**src/rtl/fifo_buffer_pkg.sv**
```systemverilog
// Shared defaults and helpers for the fifo_buffer block and the stages that
// instantiate it alongside the per-bit register stage.
package fifo_buffer_pkg;

    localparam int DEFAULT_WIDTH     = 8;
    localparam int DEFAULT_DEPTH     = 8;
    localparam int DEFAULT_AFULL_LVL = 6;

    // Pointer width for a given depth; depth is at least 2 so this is >= 1.
    function automatic int ptr_width(input int depth);
        return (depth > 1) ? $clog2(depth) : 1;
    endfunction

    typedef struct packed {
        logic overflow;
        logic underflow;
    } err_flags_t;

endpackage

```
**src/rtl/fifo_ptr.sv**
```systemverilog
// Circular FIFO pointer: advances on inc and wraps from DEPTH-1 back to 0,
// so depths that are not a power of two work without modulo arithmetic.
module fifo_ptr #(
    parameter int DEPTH = 8,
    parameter int AW    = 3
) (
    input  logic          clk,
    input  logic          rst_n,
    input  logic          inc,
    output logic [AW-1:0] ptr
);

    logic [AW-1:0] ptr_q;
    logic [AW-1:0] ptr_d;

    always_comb begin
        ptr_d = ptr_q;
        if (inc) begin
            ptr_d = (ptr_q == AW'(DEPTH - 1)) ? '0 : ptr_q + AW'(1);
        end
    end

    // NOTE: sequential state uses non-blocking assignments so every flop
    // samples pre-edge values regardless of process ordering.
    always_ff @(posedge clk or negedge rst_n) begin
        if (!rst_n) begin
            ptr_q <= '0;
        end else begin
            ptr_q <= ptr_d;
        end
    end

    assign ptr = ptr_q;

endmodule

```
**src/rtl/fifo_buffer.sv**
```systemverilog
// Single-clock FIFO with registered read data, occupancy count, full/empty/
// almost_full decode and sticky overflow/underflow flags.
module fifo_buffer
    import fifo_buffer_pkg::*;
#(
    parameter int WIDTH     = DEFAULT_WIDTH,
    parameter int DEPTH     = DEFAULT_DEPTH,
    parameter int AFULL_LVL = DEFAULT_AFULL_LVL,
    localparam int AW       = ptr_width(DEPTH)
) (
    input  logic             clk,
    input  logic             reset,
    input  logic             wr_en,
    input  logic [WIDTH-1:0] wr_data,
    input  logic             rd_en,
    output logic [WIDTH-1:0] rd_data,
    output logic             rd_valid,
    output logic             full,
    output logic             empty,
    output logic             almost_full,
    output logic [AW:0]      count,
    output logic             overflow,
    output logic             underflow,
    input  logic             clr_err
);

    localparam logic [AW:0] FULL_CNT  = (AW + 1)'(DEPTH);
    localparam logic [AW:0] AFULL_CNT = (AW + 1)'(AFULL_LVL);

    logic [WIDTH-1:0] mem [DEPTH];
    logic [AW-1:0]    wr_ptr;
    logic [AW-1:0]    rd_ptr;
    logic             wr_acc;
    logic             rd_acc;

    logic [AW:0]      count_q,    count_d;
    logic [WIDTH-1:0] rd_data_q,  rd_data_d;
    logic             rd_valid_q, rd_valid_d;
    err_flags_t       err_q,      err_d;

    // Flags come straight from the registered count, so they never lag it.
    assign full        = (count_q == FULL_CNT);
    assign empty       = (count_q == '0);
    assign almost_full = (count_q >= AFULL_CNT);

    assign wr_acc = wr_en & ~full;
    assign rd_acc = rd_en & ~empty;

    fifo_ptr #(.DEPTH(DEPTH), .AW(AW)) u_wr_ptr (
        .clk   (clk),
        .rst_n (reset),
        .inc   (wr_acc),
        .ptr   (wr_ptr)
    );

    fifo_ptr #(.DEPTH(DEPTH), .AW(AW)) u_rd_ptr (
        .clk   (clk),
        .rst_n (reset),
        .inc   (rd_acc),
        .ptr   (rd_ptr)
    );

    // NOTE: every variable gets a default first so no path infers a latch.
    always_comb begin
        count_d    = count_q;
        rd_data_d  = rd_data_q;
        rd_valid_d = rd_acc;
        err_d      = err_q;

        case ({wr_acc, rd_acc})
            2'b10:   count_d = count_q + 1'b1;
            2'b01:   count_d = count_q - 1'b1;
            default: count_d = count_q;
        endcase

        if (rd_acc) begin
            rd_data_d = mem[rd_ptr];
        end

        // A fresh error in the clearing cycle keeps its flag set.
        err_d.overflow  = (err_q.overflow  & ~clr_err) | (wr_en & full);
        err_d.underflow = (err_q.underflow & ~clr_err) | (rd_en & empty);
    end

    always_ff @(posedge clk or negedge reset) begin
        if (!reset) begin
            count_q    <= '0;
            rd_data_q  <= '0;
            rd_valid_q <= 1'b0;
            err_q      <= '0;
        end else begin
            count_q    <= count_d;
            rd_data_q  <= rd_data_d;
            rd_valid_q <= rd_valid_d;
            err_q      <= err_d;
        end
    end

    // NOTE: storage is deliberately left out of reset; the pointers and count
    // already mark it empty, and a reset-free array maps onto plain RAM.
    // Writes are still blocked while reset is held.
    always_ff @(posedge clk) begin
        if (wr_acc && reset) begin
            mem[wr_ptr] <= wr_data;
        end
    end

    assign count     = count_q;
    assign rd_data   = rd_data_q;
    assign rd_valid  = rd_valid_q;
    assign overflow  = err_q.overflow;
    assign underflow = err_q.underflow;

endmodule
```
**config.mk**
```make
export PLATFORM = ihp-sg13g2
export DESIGN_NAME = fifo_buffer
export DESIGN_NICKNAME = d
export VERILOG_FILES = /design/src/rtl/fifo_buffer_pkg.sv /design/src/rtl/fifo_ptr.sv /design/src/rtl/fifo_buffer.sv
export SDC_FILE = /design/constraint.sdc
export NUM_CORES = 1
export LEC_CHECK = 0
export ABC_AREA = 1
export BUFFER_PORTS_ARGS = -buffer_cell sg13g2_buf_2
export CAP_MARGIN = 20
export CORE_ASPECT_RATIO = 1.1
export CORE_UTILIZATION = 48
export DETAILED_ROUTE_END_ITERATION = 6
export GPL_ROUTABILITY_DRIVEN = 1
export PLACE_DENSITY = 0.73
export RECOVER_POWER = 25
export REMOVE_ABC_BUFFERS = 1
export SLEW_MARGIN = 40
export SYNTH_ARGS = -nofsm -noshare
export SYNTH_HDL_FRONTEND = slang
export SYNTH_SLANG_ARGS = --single-unit
```
**constraint.sdc**
```tcl
create_clock -name clk -period 1 [get_ports clk]
set_input_delay 0.1 -clock clk [delete_from_list [all_inputs] [get_ports clk]]
set_output_delay 0.1 -clock clk [all_outputs]
set_load 0.02 [all_outputs]
```
After elaboration in Yosys (flattened, before gate mapping) --
Memory sizes are Yosys's and may differ from the RTL's. A register that Yosys moved wholly into a read port is not among the register bits. Cells that the tools add are included.
Storage, ports and cells: bits in writable memories 64, bits of input ports 13, bits in read-only memories 0, latch bits 0, memories kept 1, logic and storage cells 37, register bits 13
Memory list:
- mem | words 8, bits a word 8, read ports 1, clocked after Yosys merged registers in 1, wr ports 1, line fifo_buffer.sv:30 | logic [WIDTH-1:0] mem [DEPTH];
Operators by class: mux-type cells 5, order comparisons 1, div/mod/pow operators 0, bitwise gates (word level) 11, multiply operators 0, equal/unequal tests 5, shift-type cells 0, add/sub/neg operators 4, reductions and logical operators 4
Operators by type and width (number):
- $pmux 4 s2 | 1
- $add 3x1->3 const B | 2
- $and 1x1->1 | 6
- $eq 3x3->1 const B | 2
- $mux 3 | 2
- $add 4x1->4 const B | 1
- $eq 4x4->1 const B | 1
- $ge 4x3->1 const B | 1
- $logic_not 4->1 | 1
- $sub 4x1->4 const B | 1
- $not 1->1 | 3
- $eq 2x1->1 const B | 1
- $eq 2x2->1 const B | 1
- $mux 1 | 2
- $or 1x1->1 | 2
- $reduce_bool 2->1 | 1
- $logic_and 1x1->1 | 1
- $logic_not 1->1 | 1

Logic depth before layout (Yosys ltp) --
Gate-level depths: netlist of the first run.
word-level depth 6, mapped depth 10, gate-level depth less buffers 10

Cells and area by module --
A second synthesis of the first run with hierarchy kept.
Unflattened totals: cell total of the unflattened synthesis 460, area total of the unflattened synthesis 7368.3 µm²
By module, submodules not included:
- fifo_buffer | sequential area each 3870.1 µm², cells an instance 436, times used 1, area each 6896.5 µm²
- fifo_ptr | sequential area each 147.0 µm², cells an instance 12, times used 2, area each 235.9 µm²

Worst setup path after synthesis of the first run --
No wires, ideal clock.
path type reg2reg, start register count_q[0] (netlist: count[0]), end register u_rd_ptr.ptr_q[0] (netlist: u_rd_ptr.ptr[0]), clock period less this slack 1142 ps, setup time 126 ps, arrival 1016 ps, cell stages (with the launch flop) 8, path slack -142 ps, buffers on the path 2, path through dfrbpq_1 -> nor2_2 -> nand2_1 -> nor2b_1 -> nor2b_2 -> buf_2 -> buf_2 -> xnor2_1
On the way: cells in the longest elaborated chain, start to end 3
RTL lines:
- from (decl) | line fifo_buffer.sv:36 | logic [AW:0] count_q, count_d;
- from (signal assigned) | line fifo_buffer.sv:92 | count_q <= count_d;
- $logic_not 4->1 | line fifo_buffer.sv:43 | assign empty = (count_q == '0);
- via empty | line fifo_buffer.sv:19 | output logic empty,
- $not 1->1 | line fifo_buffer.sv:47 | assign rd_acc = rd_en & ~empty;
- $and 1x1->1 | line fifo_buffer.sv:47
- via rd_acc | line fifo_buffer.sv:34 | logic rd_acc;
- to (signal assigned) | line fifo_ptr.sv:29 | ptr_q <= ptr_d;
- to (decl) | line fifo_ptr.sv:13 | logic [AW-1:0] ptr_q;
The timed path passes the listed nets, and every way through them passes these cells. A chain may end at the register's enable or synchronous reset.

Worst setup path after layout of the first run --
start register count_q[1] (netlist: count[1]), end memory mem[5][5] (netlist name)
On the way: cells in the longest elaborated chain, start to end 6
RTL lines:
- $eq 4x4->1 | line fifo_buffer.sv:42 | assign full = (count_q == FULL_CNT);
- $not 1->1 | line fifo_buffer.sv:46 | assign wr_acc = wr_en & ~full;
- $and 1x1->1 | line fifo_buffer.sv:46
- $logic_and 1x1->1 | line fifo_buffer.sv:103 | if (wr_acc && reset) begin
- $mux 1 | line fifo_buffer.sv:103
- $mux 1 (not written as such) | line fifo_buffer.sv:104 | mem[wr_ptr] <= wr_data;
- to (decl) | line fifo_buffer.sv:30
No other way between the ends.

==> results of run 1 <==
[logic make-up after synthesis]
kind of cell | after synthesis | synth area share [%]
AO/OA/AOI/OAI | 91 | 11.8
XOR/XNOR | 7 | 1.42
buffers and inverters | 53 | 5.85
flip-flops | 85 | 58.1
other | 1 | 0.101
AND/OR/NAND/NOR | 196 | 22.7
[stage by stage]
stage / cell area [um2] / util [%] / setup WS [ns] / instances / setup TNS [ns]
final: 9390 / 64.8 / -0.151 / 627 / -6.41
after floorplan: 7380 / - / -0.371 / 476 / -16.30
after detailed placement: 8300 / 57.3 / -0.110 / 569 / -3.26
after global routing: 9390 / 64.8 / -0.224 / 627 / -12.39
after global placement: 8300 / 57.3 / -0.0551 / 569 / -0.541
after CTS: 9320 / 64.3 / -0.0925 / 628 / -3.62
[metal layers]
| layer | vias to the layer above | share of wire, % |
|---|---|---|
| Metal4 | 0 | 6.8 |
| Metal1 | 1811 | - |
| Metal3 | 116 | 41 |
| Metal5 | - | 0 |
| Metal2 | 1625 | 52 |
[registers in the layout (all words and copies together) (netlist names)]
register / flops
u_rd_ptr.ptr: 3
overflow: 1
rd_data: 8
mem: 64
u_wr_ptr.ptr: 3
count: 4
underflow: 1
rd_valid: 1
[repair_timing]
item,in CTS,in global routing
hold endpoints to repair,5,0
resized for setup,56,23
setup endpoints to repair,71,84
setup buffers,29,6
hold buffers,4,0
pin swaps,2,9
[worst max path at each step]
stage | start | end | slack (ns) | cells after the start
6_report | count[1]$_DFFE_PN0P_ | mem[5][5]$_DFFE_PP_ | -0.15 | 8
5_1_grt | count[2]$_DFFE_PN0P_ | mem[1][2]$_DFFE_PP_ | -0.22 | 9
3_3_place_gp | count[1]$_DFFE_PN0P_ | mem[6][2]$_DFFE_PP_ | -0.06 | 8
4_1_cts | count[2]$_DFFE_PN0P_ | mem[6][6]$_DFFE_PP_ | -0.09 | 8
3_5_place_dp | count[1]$_DFFE_PN0P_ | mem[6][2]$_DFFE_PP_ | -0.11 | 8
2_1_floorplan | count[1]$_DFFE_PN0P_ | mem[0][0]$_DFFE_PP_ | -0.37 | 6
[Yosys cell counts (3+ instances only)]
| library cell | instances | area [um2] |
|---|---|---|
| o21ai_1 | 75 | 680 |
| a22oi_1 | 3 | 32.5 |
| xnor2_1 | 6 | 87.1 |
| buf_1 | 5 | 36.3 |
| a21oi_1 | 11 | 99.8 |
| nand4_1 | 4 | 43.5 |
| buf_4 | 6 | 87.1 |
| inv_1 | 32 | 174 |
| nand2_2 | 5 | 54.4 |
| nand2_1 | 95 | 689 |
| dfrbpq_1 | 85 | 4160 |
| nand3_1 | 44 | 399 |
| buf_2 | 7 | 63.5 |
| nor2_1 | 9 | 65.3 |
| nand2b_1 | 30 | 272 |
[power by group]
| part | internal, mW | switching (mW) |
|---|---|---|
| clock network | 1.24 | 0.912 |
| registers | 6.84 | 0.609 |
| logic | 1.87 | 2.24 |
[layout by cell type (no fill, tap or decap), drive strengths merged]
master,count
a221oi,2
nand2b,30
xnor2,6
buf,136
dlygate4sd3,4
o21ai,75
a22oi,3
nor3,4
nor2b,3
nand2,100
dfrbpq,85
nand3,44
tiehi,64
nor2,11
inv,44
a21oi,11
nand4,4
xor2,1
[layout make-up]
class / instances / area, um2
fillers: 714 / 5100
inverters: 33 / 189
clock buffers: 17 / 392
clock inverters: 11 / 59.9
tie cells: 64 / 464
repair buffers: 123 / 1400
multi-input cells: 294 / 2700
flip-flops and latches: 85 / 4170
[critical path, delay by kind of cell (launching register included)]
family | cells | cell delay, ns
AO/OA/AOI/OAI | 1 | 0.11
flip-flops | 1 | 0.20
AND/OR/NAND/NOR | 4 | 0.41
buffers and inverters | 3 | 0.28
==> run metrics, run 1 <==
outcome complete, but fails checks; failing checks fanout limit, setup timing; Total GRT Usage 8.35%; PD cells 1460 mW/mm2; total of max-cap violations 0; Metal2 Usage GRT 22.4%; r2r setup slk -0.15 ns; number of max-fanout violations in the final report 1; H-tree levels 4; fmax 869 MHz; WP data arrival 1.35 ns; RSZ-0062 raised after global routing true; worst-path fanout max 7; CP Launch Type register; Peak VDD IR 0.0252 V; GRT Residual Overflow 0; minimum clock period 1.15 ns; Slew headroom 87.7%; Synth Register Bits 85; WL Metal3 6020 um; routed length on Metal2 7640 um; Initial Util 49.4%; worst slew pin tran 0.309 ns; Syn Area/Cell 16.5 um2; TAP cells 0; Hold Crit Start wr_data[0]; Worst path slowest cell dfrbpq_2; Post-DP HPWL 10,100 um; CTS tree done; Hold EP mem[6][0]$_DFFE_PP_; Critical R2R Launch count[1]$_DFFE_PN0P_; Setup Skew 0.00497 ns; placer congestion estimate 0.483; row cnt 33; Metal3 Use GR 12.3%; Core ar. 0.0145 mm2; Area growth syn-to-layout 31.1%; die width 151 um; Final WS setup -0.151 ns; clock root cell buf_4; Routed WL per cell 23.4 um; Reg clk slew, reported paths 0.04 ns; number of global-route vias before repair 3,602; Setup CP Type register to register; slowest stage delay, CP 0.20 ns; post-DR vias/cell 5.67; CTS sink cnt 85; initial antenna violation count 0; register area share after synthesis 58.1%; RR Endpoint mem[5][5]$_DFFE_PP_; cell count after synthesis 433; Leak Pwr 380 nW; First-pass DRT Iterations 4; I/O Buffers 30; Ys Warns 1; hold_ws 0.0799 ns; synthesized cell area 0.00716 mm2; DRC Markers 0; Crit path required time 1.20 ns; CP Cell Sequence inv_4 > nand3_1 > nand2_2 > buf_2 > nor2_2 > nand3_1 > buf_4 > o21ai_1; CTS Buffer Depth 2; Slew Viols, Final 0; via count 3,552; Worst path most repeated cell nand3_1; r2r worst-path depth 8; final total power 13.7 mW; share of cells above drive strength 1 23.6%; Skew-Pair Late Insertion Delay 0.34 ns; pin count of the biggest net entering global routing 17; final count of negative-setup-slack endpoints 71; die area 0.0247 mm2; Die Span Y 163 um; Antenna Nets Post-Route 0; Critical Path Sink Type register; first-pass GRT wire length 23,300 um; CTS buffer count 17; Fin. Hold Viols 0; Min-Delay Path Class primary input to register; Synth Flop Type dfrbpq_1; final critical-path share of the clock period 115%; Metal4 wire len 1000 um; IO Count 31; Final #Nets 631; diodes inserted 0; worst hold stages 3; gr busiest metal Metal2; Iteration-0 DRC Markers 270; GRT Metal4 Usage 0.170%; WL final 14,700 um; Distinct cells, synth 25
No activity file was read; power rests on OpenSTA's default activity.
==> inputs of run 2 (changes only) <==
- PLACE_DENSITY: 0.73 -> 0.65
- SYNTH_HIERARCHICAL: default -> 1
- clock period: 1 -> 1.2 ns (I/O delays scaled with it)
==> run 2 against run 1 <==
  * The flow finishes with violations (fanout limit)
  * Global-route usage decreased by 0.81 points
  * Register-to-register slack gained 0.23 ns
  * Maximum frequency grew 2.6%
  * Sequential power is 17% lower
  * Worst hold slack worse by 0.048 ns
  * First-iteration DRC count fell by 50%
  * Critical path depth increased by 1
  * Combinational power decreased by 23%
  * Sequential share of layout area rose by 2.1 points
  * Critical endpoint is now mem[7][1]$_DFFE_PP_
  * Largest cell class unchanged
==> run metrics, run 2 <==
outcome complete, but fails checks; failing checks fanout limit; CTS sink cnt 85 (unchanged); via count 3,399 (-4.3%); Routed WL per cell 21.2 um (-9.1%); post-placement cell area 0.00825 mm2 (-0.52%); Total GRT Usage 7.54% (-0.81 points); Critical R2R Launch count[2]$_DFFE_PN0P_; r2r worst-path depth 9 (+1); Ys Warns 5 (+4); RR Endpoint mem[7][1]$_DFFE_PP_; Iteration-0 DRC Markers 135 (-50%); Largest Register mem; dominant cell type by area after synthesis dfrbpq_1; Antenna Nets Post-Route 0 (unchanged); GRT Residual Overflow 0 (unchanged); slowest stage delay, CP 0.20 ns (about the same); Post-DP HPWL 9870 um (-2.4%); Min-Delay Path Class primary input to register; CP bufs+invs 3 (unchanged); Fin. Hold Viols 0 (unchanged); leading cell type in the layout, fill and taps excluded o21ai_1; Critical Path Sink mem[7][1]$_DFFE_PP_; Setup CP Type register to register; Top delay family on crit path simple AND/OR/NAND/NOR gates; Die Span Y 165 um (+1.1%); most frequent cells in the layout 91 x o21ai_1, 85 x nand2_1, 84 x dfrbpq_1, 64 x tiehi, 56 x inv_1; die width 153 um (+1.1%); Yosys top cell area share 56.5% (-1.6 points); register area share after synthesis 56.5% (-1.6 points); Leak Pwr 426 nW (+12%); row cnt 34 (+3.0%); Core ar. 0.0151 mm2 (+4.3%); Synth area leaders dfrbpq_1 57%, o21ai_1 11%, nand2_1 8.5%; placer congestion estimate 0.459 (-4.8%); number of global-route vias before repair 3,558 (-1.2%); First-pass DRT Iterations 4 (unchanged); Synth Register Bits 85 (unchanged); share of cells above drive strength 1 15.4% (-8.2 points); Peak VDD IR 0.0247 V (-1.9%); DRC Markers 0 (unchanged); WL final 13,200 um (-9.8%); Final Cell Area 0.00894 mm2 (-4.8%); CTS Buffer Depth 2 (unchanged); most instantiated library cell after synthesis o21ai_1; worst slew pin tran 0.212 ns (-0.0973 ns); minimum clock period 1.12 ns (-0.0295 ns); Reg clk slew, reported paths 0.03 ns (about the same); CP Cell Sequence inv_2 > nand3_1 > nand2_2 > inv_4 > nand2_2 > nor2b_2 > nand2_2 > buf_4 > o21ai_1; initial antenna violation count 0 (unchanged); Initial Util 48.8% (-0.67 points); Setup crit start count[2]$_DFFE_PN0P_; die area 0.0253 mm2 (+2.2%); cell count after synthesis 460 (+6.2%); Synth Flop Type dfrbpq_1; total of max-cap violations 0 (unchanged); I/O Buffers 30 (unchanged); H-tree levels 4 (unchanged); clock root cell buf_4; post-DR vias/cell 5.46 (-3.5%); Slew Viols, Final 0 (unchanged); Slew headroom 91.6% (+3.9 points); Syn Area/Cell 16.0 um2 (-3.2%); TAP cells 0 (unchanged); Final #Nets 626 (-0.79%); cell count along the critical path 9 (+1); Commonest cells post-synth 91 x o21ai_1, 86 x nand2_1, 85 x dfrbpq_1; r2r setup slk 0.08 ns (+0.23 ns); hold_ws 0.0320 ns (-0.0480 ns); fmax 892 MHz (+2.6%); PD cells 1240 mW/mm2 (-15%); worst-path fanout max 5 (-2); CP Launch Type register; # fillers 853 (+19%); first-pass GRT wire length 21,300 um (-8.7%); diodes inserted 0 (unchanged); Worst path most repeated cell nand2_2; RSZ-0062 raised after global routing true; Worst path slowest cell dfrbpq_2; max reg flops 64 (unchanged); Setup Skew 0.00449 ns (-0.000475 ns); Distinct cells, synth 22 (-12%); CTS tree done; final critical-path share of the clock period 93.4% (-22 points); Crit path required time 1.40 ns (+0.20 ns); final count of negative-setup-slack endpoints 0 (-100%); Area growth syn-to-layout 21.3%; Skew-Pair Late Insertion Delay 0.34 ns (about the same); CTS buffer count 17 (unchanged); IO Count 31 (unchanged); pin count of the biggest net entering global routing 17 (unchanged); WP data arrival 1.32 ns (-0.03 ns); number of max-fanout violations in the final report 1 (unchanged); Critical Path Sink Type register; synthesized cell area 0.00737 mm2 (+2.9%)
-- run 2: cell count changes after synthesis, moves of 3 or more --
| cell | change |
|---|---|
| o21ai_1 | +16 |
| inv_1 | +13 |
| nand2b_1 | +4 |
| nand2_1 | -9 |
| nor2_1 | -7 |
| nand3_1 | +4 |
| a21oi_1 | +5 |
| nand2_2 | +7 |
| a22oi_1 | -3 |
-- run 2: kinds of logic (layout without fill, tap and decap cells) --
family / count (synthesis) / count (layout) / synth area share (%)
flops: 85 / 85 / 56.5
simple gates: 193 / 193 / 22.1
other cells: 1 / 64 / 0.0985
xor+xnor: 6 / 6 / 1.18
buf+inv: 68 / 167 / 6.89
compound gates: 107 / 107 / 13.2
-- run 2: timing repair --
| action | in CTS | in global routing |
|---|---|---|
| hold buffers | 4 | 0 |
| resized for setup | 2 | 25 |
| pin swaps | 1 | 2 |
| setup buffers | 1 | 8 |
| endpoints found under the setup margin | 6 | 65 |
| hold endpoints to repair | 3 | 0 |
| cloned | 0 | 0 |
-- run 2: layout make-up --
type	count	area (um2)	share of cell area (%)
Sequential cell	85	4170	46.6
Tie cell	64	464	5.20
Clock buffer	17	392	4.38
Timing Repair Buffer	92	894	10.0
Multi-Input combinational cell	306	2700	30.2
Clock inverter	11	59.9	0.670
Inverter	47	263	2.94
-- run 2: how the worst min path moves through the flow --
| stage | endpoint | slack [ns] | start | cells past startpoint |
|---|---|---|---|---|
| floorplan | overflow$_DFF_PN0_ | 0.20 | clr_err | 1 |
| global placement | underflow$_DFF_PN0_ | 0.28 | clr_err | 2 |
| detailed placement | overflow$_DFF_PN0_ | 0.28 | clr_err | 2 |
| CTS | u_wr_ptr/ptr[0]$_DFFE_PN0P_ | 0.05 | wr_en | 4 |
| global route | u_wr_ptr/ptr[0]$_DFFE_PN0P_ | 0.02 | wr_en | 4 |
| finish | u_wr_ptr/ptr[0]$_DFFE_PN0P_ | 0.03 | wr_en | 4 |
-- run 2: through the flow --
step | total power, mW | std cells | setup slack [ns] | TNS [ns] | util [%]
after global placement | 9.17 | 582 | 0.0561 | 0 | 54.6
after global routing | 11.8 | 622 | -0.00990 | -0.0419 | 59.1
final | 11.1 | 622 | 0.0788 | 0 | 59.1
after detailed placement | 9.28 | 582 | -0.0396 | -0.0912 | 54.6
after CTS | 11.1 | 615 | 0.00467 | 0 | 58.2
after floorplan | 8.16 | 502 | -0.413 | -3.67 | -
-- run 2: per-layer routing --
layer	vias up	global-route usage [%]	part of all wire, %	wire [um]
Metal5	-	0	0	0
Metal3	28	12.0	45	5990
Metal4	0	0	1.3	168
Metal1	1819	-	-	-
Metal2	1552	19.1	53	7060
-- run 2: power breakdown --
group / internal [mW] / switching [mW]
Sequential: 5.70 / 0.464
Combinational: 1.34 / 1.81
Clock: 1.03 / 0.761
Total: 8.08 / 3.03
-- run 2: worst min-delay path: stages --
cell and delay [ns]:
buf_2 0.07, nand2_2 0.05, inv_4 0.04, xor2_1 0.05
==> inputs of run 3 (changes only) <==
- GPL_ROUTABILITY_DRIVEN: 1 -> default
- RECOVER_POWER: 25 -> default
==> run 3 against run 2 <==
  * The run still ends with fanout limit unresolved
  * Clock power is essentially flat
  * Final area hardly changed
  * Non-clock buffer count unchanged
  * Maximum frequency rose by 0.16%
  * Cell count unchanged
  * Sequential share of layout area about the same
  * Utilization about the same
  * Wire length hardly changed
  * Critical path type unchanged
  * Global-route usage stayed put
  * Sequential power barely moved
  * Count of clock-buffer cells in the layout stayed put
  * Via count barely moved
==> run metrics, run 3 (synthesis gave the netlist of run 2 again) <==
Seq. cell area 0.00417 mm2 (unchanged); RSZ-0062 raised after global routing true; Core ar. 0.0151 mm2 (unchanged); die width 153 um (unchanged); first-pass GRT wire length 21,300 um (unchanged); CTS buffer count 17 (unchanged); number of max-fanout violations in the final report 1 (unchanged); r2r setup slk 0.08 ns (about the same); Post-DP HPWL 9870 um (unchanged); r2r worst-path depth 9 (unchanged); Initial Util 48.8% (unchanged); die area 0.0253 mm2 (unchanged); Multi-input gate area 0.00270 mm2 (unchanged); outcome complete, but fails checks; Non-Filler Instances 622 (unchanged); Hold Crit Start wr_en; final count of negative-setup-slack endpoints 0 (unchanged); row cnt 34 (unchanged); final critical-path share of the clock period 93.3% (-0.15 points); Critical R2R Launch count[2]$_DFFE_PN0P_; Placed Cells 582 (unchanged); via count 3,402 (+0.088%); Slew Viols, Final 0 (unchanged); WP data arrival 1.32 ns (about the same); minimum clock period 1.12 ns (-0.00179 ns); WL final 13,200 um (about the same); failing checks fanout limit; Crit path required time 1.40 ns (about the same); worst-path fanout max 5 (unchanged); total of max-cap violations 0 (unchanged); CTS Buffer Depth 2 (unchanged); # fillers 853 (unchanged); Iteration-0 DRC Markers 135 (unchanged); Final WS setup 0.0806 ns (+0.00179 ns); Setup CP Type register to register; CP Launch Type register; GRT Residual Overflow 0 (unchanged); DRC Markers 0 (unchanged); worst hold stages 4 (unchanged); Min-Delay Path Class primary input to register; TAP cells 0 (unchanged); PD cells 1240 mW/mm2 (about the same); IO Count 31 (unchanged); Final #Nets 626 (unchanged); placer congestion estimate 0.459 (unchanged); Routed WL per cell 21.2 um (about the same); RR Endpoint mem[7][1]$_DFFE_PP_; CTS tree done; H-tree levels 4 (unchanged); clock root cell buf_4; most frequent cells in the layout 91 x o21ai_1, 85 x nand2_1, 84 x dfrbpq_1, 64 x tiehi, 56 x inv_1; Die Span Y 165 um (unchanged); Fin. Hold Viols 0 (unchanged); Leak Pwr 426 nW (about the same); Critical Path Sink Type register; Total GRT Usage 7.54% (unchanged); Hold EP u_wr_ptr/ptr[0]$_DFFE_PN0P_; CTS sink cnt 85 (unchanged); Setup WS pre-CTS -0.0396 ns (unchanged); Antenna Nets Post-Route 0 (unchanged); Slew headroom 91.7% (+0.16 points); max reg flops 64 (unchanged); fmax 893 MHz (+0.16%); First-pass DRT Iterations 4 (unchanged); worst slew pin tran 0.208 ns (-0.00391 ns); Skew-Pair Late Insertion Delay 0.34 ns (about the same); Reg clk slew, reported paths 0.03 ns (about the same); pin count of the biggest net entering global routing 17 (unchanged); Peak VDD IR 0.0247 V (-0.17%); post-DR vias/cell 5.47 (about the same); number of global-route vias before repair 3,558 (unchanged); initial antenna violation count 0 (unchanged); diodes inserted 0 (unchanged); leading cell type in the layout, fill and taps excluded o21ai_1; share of cells above drive strength 1 15.8% (+0.32 points); I/O Buffers 30 (unchanged); Area growth syn-to-layout 21.4% (about the same); Largest Register mem; Setup Skew 0.00444 ns (-0.0000528 ns)
run 3: cell count changes in the layout (fill, tap and decap cells not counted):
cell	before	now
buf_2	43	45
buf_1	32	30
run 3: how the worst max path moves through the flow:
stage | slack, ns | to | start | cells past startpoint
2_1_floorplan | -0.41 | count[1]$_DFFE_PN0P_ | count[0]$_DFFE_PN0P_ | 10
3_3_place_gp | 0.06 | mem[6][5]$_DFFE_PP_ | count[2]$_DFFE_PN0P_ | 9
3_5_place_dp | -0.04 | rd_data[0]$_DFFE_PN0P_ | count[3]$_DFFE_PN0P_ | 7
4_1_cts | 0.005 | mem[2][5]$_DFFE_PP_ | count[2]$_DFFE_PN0P_ | 9
5_1_grt | -0.009 | rd_data[0]$_DFFE_PN0P_ | count[3]$_DFFE_PN0P_ | 7
6_report | 0.08 | mem[7][1]$_DFFE_PP_ | count[2]$_DFFE_PN0P_ | 9
run 3: area by class of cell:
type	instances	area share, %
repair buffers	92	10.0
inverters	47	2.94
multi-input cells	306	30.2
flip-flops and latches	85	46.6
tie cells	64	5.19
clock buffers	17	4.38
clock inverters	11	0.670
run 3: timing repair:
item	in CTS	in global routing
resized for setup	2	25
setup endpoints to repair	6	65
pin swaps	1	2
hold endpoints to repair	3	0
hold buffers	4	0
setup buffers	1	8
run 3: critical path, stage by stage, from the launching register on:
cell	delay (ns)
dfrbpq_2	0.20
inv_2	0.05
nand3_1	0.06
nand2_2	0.09
inv_4	0.05
nand2_2	0.06
nor2b_2	0.12
nand2_2	0.13
buf_4	0.12
o21ai_1	0.10
run 3: metrics by stage:
stage	instance area [um2]	hold slack (ns)	setup TNS, ns	power, mW	util, %
2_1_floorplan	7580	0.201	-3.67	8.16	-
6_report	8940	0.0316	0	11.1	59.2
5_1_grt	8940	0.0192	-0.0285	11.8	59.2
3_5_place_dp	8250	0.279	-0.0912	9.28	54.6
3_3_place_gp	8250	0.275	0	9.17	54.6
4_1_cts	8790	0.0465	0	11.1	58.2
run 3: layer usage:
layer,global-route usage (%),wire length [um]
Metal2,19.1,7070
Metal4,0,152
Metal3,12.0,5980
Metal5,0,0
run 3: report_power, final:
part / switching, mW / internal, mW / total (mW)
Combinational: 1.81 / 1.35 / 3.15
Sequential: 0.463 / 5.70 / 6.16
Clock: 0.761 / 1.03 / 1.80
Total: 3.03 / 8.08 / 11.1
